### src/rtl/q_8_41_pkg.sv
// Shared types for the Q8.41 decimate-by-2 controller.
package q_8_41_pkg;

    typedef enum logic [1:0] {
        S_IDLE   = 2'b00,
        S_FIRST  = 2'b01,
        S_SECOND = 2'b10,
        S_OUT    = 2'b11
    } state_t;

endpackage

### src/rtl/q_8_41_controller.sv
// Control FSM for the Q8.41 decimate-by-2 datapath: drives the P1/P0 pair
// register clear/shift enables and the one-per-pair R0 commit strobe.
module q_8_41_controller
    import q_8_41_pkg::*;
(
    input  logic clk,
    input  logic rst,
    input  logic en,
    input  logic load,
    output logic clr_P1_P0,
    output logic load_P1_P0,
    output logic load_R0
);

    state_t state;
    state_t next_state_s;

    // State register; reset lands in S_IDLE without waiting for a clock edge.
    always_ff @(posedge clk or posedge rst) begin
        if (rst) begin
            state <= S_IDLE;
        end else begin
            state <= next_state_s;
        end
    end

    // Next-state and output decode; en=0 always wins over load.
    always_comb begin
        next_state_s = S_IDLE;
        clr_P1_P0    = 1'b0;
        load_P1_P0   = 1'b0;
        load_R0      = 1'b0;
        case (state)
            S_IDLE: begin
                clr_P1_P0 = 1'b1;
                if (en) begin
                    next_state_s = S_FIRST;
                end else begin
                    next_state_s = S_IDLE;
                end
            end
            S_FIRST: begin
                load_P1_P0 = en & load;
                if (!en) begin
                    next_state_s = S_IDLE;
                end else if (load) begin
                    next_state_s = S_SECOND;
                end else begin
                    next_state_s = S_FIRST;
                end
            end
            S_SECOND: begin
                load_P1_P0 = en & load;
                if (!en) begin
                    next_state_s = S_IDLE;
                end else if (load) begin
                    next_state_s = S_OUT;
                end else begin
                    next_state_s = S_SECOND;
                end
            end
            S_OUT: begin
                load_R0 = 1'b1;
                if (en) begin
                    next_state_s = S_FIRST;
                end else begin
                    next_state_s = S_IDLE;
                end
            end
            default: begin
                clr_P1_P0    = 1'b1;
                next_state_s = S_IDLE;
            end
        endcase
    end

endmodule

### config.mk
export PLATFORM = ihp-sg13g2
export DESIGN_NAME = q_8_41_controller
export DESIGN_NICKNAME = d
export VERILOG_FILES = /design/src/rtl/q_8_41_pkg.sv /design/src/rtl/q_8_41_controller.sv
export SDC_FILE = /design/constraint.sdc
export NUM_CORES = 1
export LEC_CHECK = 0
export BUFFER_PORTS_ARGS = -buffer_cell sg13g2_buf_2
export CELL_PAD_IN_SITES_DETAIL_PLACEMENT = 0
export CELL_PAD_IN_SITES_GLOBAL_PLACEMENT = 1
export CORE_AREA = 20 20 83 86
export CTS_CLUSTER_SIZE = 6
export DETAILED_ROUTE_END_ITERATION = 16
export DIE_AREA = 0 0 103 106
export PLACE_DENSITY = 0.3
export SYNTH_ARGS = -nofsm -noshare
export SYNTH_HDL_FRONTEND = slang
export SYNTH_SLANG_ARGS = --single-unit
### constraint.sdc
create_clock -name clk -period 0.8 [get_ports clk]
set_input_delay 0.04 -clock clk [delete_from_list [all_inputs] [get_ports clk]]
set_output_delay 0.04 -clock clk [all_outputs]
set_load 0.03 [all_outputs]
==> impl_metrics.toml, run 1 <==
[status]
status = "complete, no violations"

[logic_synthesis]
yosysTopAreaCell = "dfrbpq_1"
synth_flop_cell = "dfrbpq_1"
postSynthCellCount = 16
netlist_area_um2 = 223.2
yosysSeqAreaShare_pct = 43.90
synth_cell_types = 11
ys_ff_latch = 2
synth.top_cell.area_share_pct = 43.90
synth_nets = 20
avgSynthCellArea_um2 = 13.95
synth_area_leaders = "dfrbpq_1 (44%), inv_1 (9.8%), and2_1 (8.1%)"
ys_warn_count = 1
synth_common_cells = "inv_1 (4), and2_1 (2), dfrbpq_1 (2)"
yosysMostFrequentCell = "inv_1"

[detailed_routing]
top_layer = "Metal3"
ant_nets = 0
first_iter_violations = 6
drc_errors = 0
first_pass_iters = 3
metal2_length_um = 195
vias = 128
metal4_length_um = 0
wirelength_um = 587
viasPerCell = 5.120
wl_metal3_um = 392
wl_per_cell_um = 23.48

[power_and_ir_drop]
ir_drop_v = 0.002440
power_density_nw_per_um2 = 974.0
leakagePower_nw = 214.7
finalPower_mw = 0.3057

[die]
die_h_um = 106
initial_core_util_pct = 5.913
fp-row-count = 16
ios = 7
die-area_um2 = 10920
nWellTaps = 0
coreArea_um2 = 3774
fp.dieW_um = 103

[worst_hold_path]
hold_end = "state[1]"
hold_depth = 3
min_from = "en"
hp-class = "in -> reg"

[timing]
timing.final.crit_share_pct = 91.31
period_minus_slack_ns = 0.7305
skew_ns = 0.0002302
final.setup.tns_ns = 0
slew_violations = 0
fanout_violations = 0
slew_headroom_pct = 95.14
rsz0062_at_grt = "no"
worstMarginPinSlew_ns = 0.1218
hold_violations = 0
fmax_ghz = 1.369
hold_ws_ns = 0.1021
worst_slack_ns = 0.06950
setup_viol = 0

[placed_design]
routabilityCongestion = 0.4958
io_buffers = 6
place_ws_ns = 0.1732

[setup_path]
regToRegSetupSlack_ns = 0.22
cpPeakStageDelay_ns = 0.22
r2r_start = "state[0]"
crit_type = "reg -> out"
reg2reg_depth = 2
cp_cell_sequence = "xnor2_1, nor3_2, buf_2"
r2r_end = "state[0]"
critPathTopFamily = "flip-flops"
cp_max_fo = 7
path_buf_inv = 1
cp-end-kind = "output pin"
path_depth = 3
cp-start-kind = "register"
worstPathRequired_ns = 0.76
crit_slowest_cell = "dfrbpq_1"
arrival_ns = 0.69

[global_routing]
grtUsageTotal_pct = 0.8862
grt_pass1_vias = 143
overflow = 0
grt_max_degree = 8
antenna_found_initial = 0
grt_first_pass_wirelength_um = 806

[clock_network]
clk_latency_ns = 0.13
cts_setup_buffers = 0
numCtsBuffers = 3
htreeDepth = 1
cts_tree = "done"
ctsResizeCount = 0
ctsHoldBuffers = 0
root_buffer = "buf_2"
path_clk_slew_ns = 0.02
clock-sinks = 2
clk_path_buf_depth = 2

[cells_and_area]
top_regs = "state x2"
antennaDiodeCount = 0
drive_gt1_share_pct = 44.00
largest_reg_flops = 2
utilization_pct = 8.317
area_growth_pct = 40.65
final_nets = 31
top_register = "state"

[run]
max-cap-violations = 0
[worst max-delay path by stage]
| stage | start | slack, ns | to |
|---|---|---|---|
| 3_3_place_gp | state[1] | 0.21 | load_P1_P0 |
| 6_report | state[0] | 0.07 | load_P1_P0 |
| 4_1_cts | state[1] | 0.02 | load_P1_P0 |
| 2_1_floorplan | state[1] | 0.14 | load_P1_P0 |
| 3_5_place_dp | state[1] | 0.17 | load_P1_P0 |
| 5_1_grt | state[0] | 0.02 | load_P1_P0 |
[final cells by class]
type	instances	area, µm²
fillers	301	3460
multi-input cells	10	110.7
flip-flops and latches	2	99.79
repair buffers	6	54.43
clock buffers	3	27.22
inverters	4	21.77
[metal layers]
layer | vias to the layer above | GRT usage, %
Metal1 | 70 | -
Metal2 | 58 | 1.379
Metal3 | 0 | 2.041
Metal4 | 0 | 0
Metal5 | - | 0
[report_power, final]
group,internal [mW],switching (mW)
combinational,0.0203,0.0236
sequential,0.144,0.00743
clock,0.0727,0.0373
[cell families (layout without fill, tap and decap cells)]
group	after synthesis	in the layout	share of synthesized area [%]
xor gates and xnor gates	1	1	6.504
DFF	2	2	43.90
AOI/OAI and AO/OA	2	2	10.57
and+or+nand+nor	7	7	29.27
buffers and inverters	4	13	9.756
[per-stage QoR]
stage               instance area (µm²)  instances
floorplan                         223.2         16
global placement                  277.6         22
detailed placement                277.6         22
CTS                               304.8         25
global route                      313.9         25
finish                            313.9         25
[worst reg2reg max path, delay by kind of cell, from the launching register on]
kind	cells	stage delay, ns
flops	1	0.24
compound gates	1	0.14
simple gates	1	0.06
[cells in the final DEF (no fill, tap or decap)]
master | synthesis | layout
inv_1 | 4 | 4
and2_1 | 2 | 2
nor2_1 | 1 | 1
dfrbpq_1 | 2 | 1
buf_2 | 0 | 9
a21oi_1 | 1 | 1
nor2b_1 | 1 | 1
a221oi_1 | 1 | 1
dfrbpq_2 | 0 | 1
nor3_2 | 0 | 1
nand3b_1 | 1 | 1
xnor2_1 | 1 | 1
nand2b_1 | 1 | 1
Power figures use the tool's default switching activity.
==> inputs of run 2 (changes only) <==
--- a/config.mk
+++ b/config.mk
@@ -8,10 +8,11 @@
 export BUFFER_PORTS_ARGS = -buffer_cell sg13g2_buf_2
 export CELL_PAD_IN_SITES_DETAIL_PLACEMENT = 0
 export CELL_PAD_IN_SITES_GLOBAL_PLACEMENT = 1
-export CORE_AREA = 20 20 83 86
+export CORE_AREA = 18 18 81 84
 export CTS_CLUSTER_SIZE = 6
 export DETAILED_ROUTE_END_ITERATION = 16
-export DIE_AREA = 0 0 103 106
+export DIE_AREA = 0 0 99 102
+export GPL_TIMING_DRIVEN = 0
 export PLACE_DENSITY = 0.3
 export SYNTH_ARGS = -nofsm -noshare
 export SYNTH_HDL_FRONTEND = slang
==> impl_metrics.toml, run 2 (synthesis results as in run 1) <==
[status]
status = "complete, no violations"

[global_routing]
grt_max_degree = 8
grt_first_pass_wirelength_um = 900
grtUsageTotal_pct = 1.022
grt_pass1_vias = 154
overflow = 0
antenna_found_initial = 0

[cells_and_area]
final_common_cell = "buf_2"
area_growth_pct = 37.40
top_regs = "state x2"
fillers = 320
top_register = "state"
drive_gt1_share_pct = 40.00
final_nets = 31
mostFrequentLayoutCells = "buf_2 (9), inv_1 (4), and2_1 (2)"
antennaDiodeCount = 0
largest_reg_flops = 2

[clock_network]
cts_setup_buffers = 0
numCtsBuffers = 3
clk_path_buf_depth = 2
htreeDepth = 1
root_buffer = "buf_2"
ctsHoldBuffers = 0
clock-sinks = 2
cts_tree = "done"
path_clk_slew_ns = 0.02
clk_latency_ns = 0.13

[setup_path]
arrival_ns = 0.70
startpoint = "state[0]"
cp_max_fo = 7
crit_type = "reg -> out"
cp-start-kind = "register"
regToRegSetupSlack_ns = 0.23
worstPathRequired_ns = 0.76
cp-end-kind = "output pin"
r2r_start = "state[0]"

[detailed_routing]
viasPerCell = 5.400
wl_per_cell_um = 22.52
metal2_length_um = 169
first_pass_iters = 2
metal4_length_um = 0
ant_nets = 0
first_iter_violations = 26
wirelength_um = 563
vias = 135
drc_errors = 0
wl_metal3_um = 394

[die]
ios = 7
fp-row-count = 17
die-area_um2 = 10100
initial_core_util_pct = 5.566
die_h_um = 102
nWellTaps = 0
coreArea_um2 = 4010
fp.dieW_um = 99

[placed_design]
io_buffers = 6
routabilityCongestion = 0.4592

[run]
max-cap-violations = 0

[timing]
final.setup.tns_ns = 0
setup_viol = 0
skew_ns = 0.0004670
rsz0062_at_grt = "no"
period_minus_slack_ns = 0.7446
fmax_ghz = 1.343
fanout_violations = 0
timing.final.crit_share_pct = 93.08
slew_violations = 0
slew_headroom_pct = 95.17
worstMarginPinSlew_ns = 0.1211
hold_violations = 0

[power_and_ir_drop]
power_density_nw_per_um2 = 990.6
ir_drop_v = 0.001138
leakagePower_nw = 229.7
finalPower_mw = 0.3038

[worst_hold_path]
hp-class = "in -> reg"
min_from = "en"
-- run 2: per-stage QoR --
stage / worst slack, ns / cells / area, µm² / util, % / hold slack, ns
after global placement: 0.1701 / 22 / 277.6 / 6.923 / 0.2455
after global routing: 0.002852 / 25 / 306.6 / 7.647 / 0.09521
final: 0.05538 / 25 / 306.6 / 7.647 / 0.09331
after CTS: 0.03624 / 25 / 304.8 / 7.602 / 0.09266
after floorplan: 0.1377 / 16 / 223.2 / - / 0.1431
after detailed placement: 0.1902 / 22 / 277.6 / 6.923 / 0.2324
-- run 2: final timing paths --
kind,end,cells past startpoint
min in group asynchronous,state[1],2
setup reg to reg,state[0],2
max in group asynchronous,state[0],2
setup / recovery,load_P1_P0,3
hold / removal,state[1],3
hold reg to reg,state[1],2
-- run 2: metal layers --
layer	up-vias	global-route usage (%)	part of all wire (%)
Metal4	0	0	0
Metal2	65	1.598	30
Metal3	0	2.378	70
Metal5	-	0	0
Metal1	70	-	-
-- run 2: where the power goes --
part | switching (mW) | internal (mW)
clock | 0.0370 | 0.0727
combinational | 0.0224 | 0.0199
sequential | 0.00734 | 0.144
total | 0.0667 | 0.237
-- run 2: worst max-delay path, cell delays in order (launching register included) --
cell and delay [ns]:
dfrbpq_1 0.22, xnor2_1 0.11, nor3_1 0.09, buf_2 0.15
-- run 2: area by class of cell --
class	count	area, µm²	area share (%)
Multi-Input combinational cell	10	103.4	33.73
Sequential cell	2	99.79	32.54
Timing Repair Buffer	6	54.43	17.75
Clock buffer	3	27.22	8.876
Inverter	4	21.77	7.101
-- run 2: repair_timing --
action                                  in CTS  in global routing
endpoints found under the hold margin        0                  0
gates resized for setup                      0                  1
endpoints found under the setup margin       0                  1
==> inputs of run 3 (changes only) <==
--- a/config.mk
+++ b/config.mk
@@ -9,11 +9,10 @@
 export CELL_PAD_IN_SITES_DETAIL_PLACEMENT = 0
 export CELL_PAD_IN_SITES_GLOBAL_PLACEMENT = 1
 export CORE_AREA = 18 18 81 84
-export CTS_CLUSTER_SIZE = 6
 export DETAILED_ROUTE_END_ITERATION = 16
 export DIE_AREA = 0 0 99 102
 export GPL_TIMING_DRIVEN = 0
-export PLACE_DENSITY = 0.3
+export PLACE_DENSITY_LB_ADDON = 0.1
 export SYNTH_ARGS = -nofsm -noshare
 export SYNTH_HDL_FRONTEND = slang
 export SYNTH_SLANG_ARGS = --single-unit
==> impl_metrics.toml, run 3 (synthesis results as in run 1) <==
[status]
status = "complete, no violations"

[die]
die_h_um = 102
die-area_um2 = 10100
coreArea_um2 = 4010
fp.dieW_um = 99
fp-row-count = 17
nWellTaps = 0
ios = 7
initial_core_util_pct = 5.566

[power_and_ir_drop]
leakagePower_nw = 229.8
ir_drop_v = 0.0003236
power_density_nw_per_um2 = 984.5

[setup_path]
regToRegSetupSlack_ns = 0.22
r2r_start = "state[1]"
crit_type = "reg -> out"
cp-end-kind = "output pin"
reg2reg_depth = 2
cp-start-kind = "register"
r2r_end = "state[0]"
arrival_ns = 0.66
cp_max_fo = 7
worstPathRequired_ns = 0.76

[placed_design]
routabilityCongestion = 0.4743
io_buffers = 6

[clock_network]
htreeDepth = 1
cts_setup_buffers = 0
clk_latency_ns = 0.13
cts_tree = "done"
path_clk_slew_ns = 0.02
clk_path_buf_depth = 2
clock-sinks = 2
numCtsBuffers = 3
root_buffer = "buf_2"

[cells_and_area]
top_regs = "state x2"
antennaDiodeCount = 0
final_nets = 31
area_growth_pct = 38.21
top_register = "state"
largest_reg_flops = 2
drive_gt1_share_pct = 44.00
mostFrequentLayoutCells = "buf_2 (9), inv_1 (4), and2_1 (2), dfrbpq_2 (2)"
final_common_cell = "buf_2"

[detailed_routing]
vias = 122
first_iter_violations = 1
first_pass_iters = 2
wirelength_um = 537
ant_nets = 0
wl_per_cell_um = 21.48
drc_errors = 0
viasPerCell = 4.880

[timing]
slew_violations = 0
slew_headroom_pct = 95.48
worstMarginPinSlew_ns = 0.1134
rsz0062_at_grt = "no"
skew_ns = 0.0006003
hold_violations = 0
hold_ws_ns = 0.09936
final.setup.tns_ns = 0
period_minus_slack_ns = 0.7038
setup_viol = 0
fmax_ghz = 1.421
timing.final.crit_share_pct = 87.98
fanout_violations = 0

[worst_hold_path]
hold_depth = 3
hp-class = "in -> reg"
min_from = "en"
hold_end = "state[1]"

[global_routing]
antenna_found_initial = 0
grt_pass1_vias = 149
overflow = 0
grt_max_degree = 8
grt_first_pass_wirelength_um = 856
grtUsageTotal_pct = 0.9804

[run]
max-cap-violations = 0
run 3: cell count changes in the layout (fill, tap and decap cells not counted):
cell / delta
dfrbpq_1: -1
dfrbpq_2: +1
run 3: worst max path at each step:
stage             start          to
2_1_floorplan  state[1]  load_P1_P0
3_3_place_gp   state[1]    state[0]
3_5_place_dp   state[1]    state[0]
4_1_cts        state[1]  load_P1_P0
5_1_grt        state[0]  load_P1_P0
6_report       state[1]  load_P1_P0
run 3: area by class of cell:
class / instances / area [µm²]
clock buffer: 3 / 27.22
fill: 318 / 3701
sequential: 2 / 101.6
inverter: 4 / 21.77
multi-input combinational: 10 / 103.4
timing repair buffer: 6 / 54.43
run 3: per-layer routing:
| layer | track usage, % | up-vias | wire (µm) |
|---|---|---|---|
| Metal2 | 1.975 | 52 | 174 |
| Metal5 | 0 | - | 0 |
| Metal1 | - | 70 | - |
| Metal3 | 1.932 | 0 | 362 |
| Metal4 | 0 | 0 | 0 |
run 3: per-stage QoR:
step	util [%]	std cells	area, µm²	total power, mW	worst slack [ns]
after global placement	6.923	22	277.6	0.1947	0.1567
after detailed placement	6.923	22	277.6	0.1940	0.1806
final	7.692	25	308.4	0.3037	0.09619
after CTS	7.602	25	304.8	0.3075	0.03571
after floorplan	-	16	223.2	0.1768	0.1377
after global routing	7.692	25	308.4	0.3332	0.03012
run 3: report_power, final:
part | switching [mW] | internal, mW
logic | 0.0213 | 0.0200
registers | 0.00745 | 0.146
clock network | 0.0363 | 0.0727
total | 0.0651 | 0.238
run 3: what timing repair did:
item                       4_1_cts  5_1_grt
hold buffers                     0        0
resized for setup                0        2
setup endpoints to repair        0        1
run 3: worst max-delay path: stages, from the launching register on:
cell and delay, ns:
dfrbpq_2 0.21, xnor2_1 0.10, nor3_1 0.09, buf_2 0.14
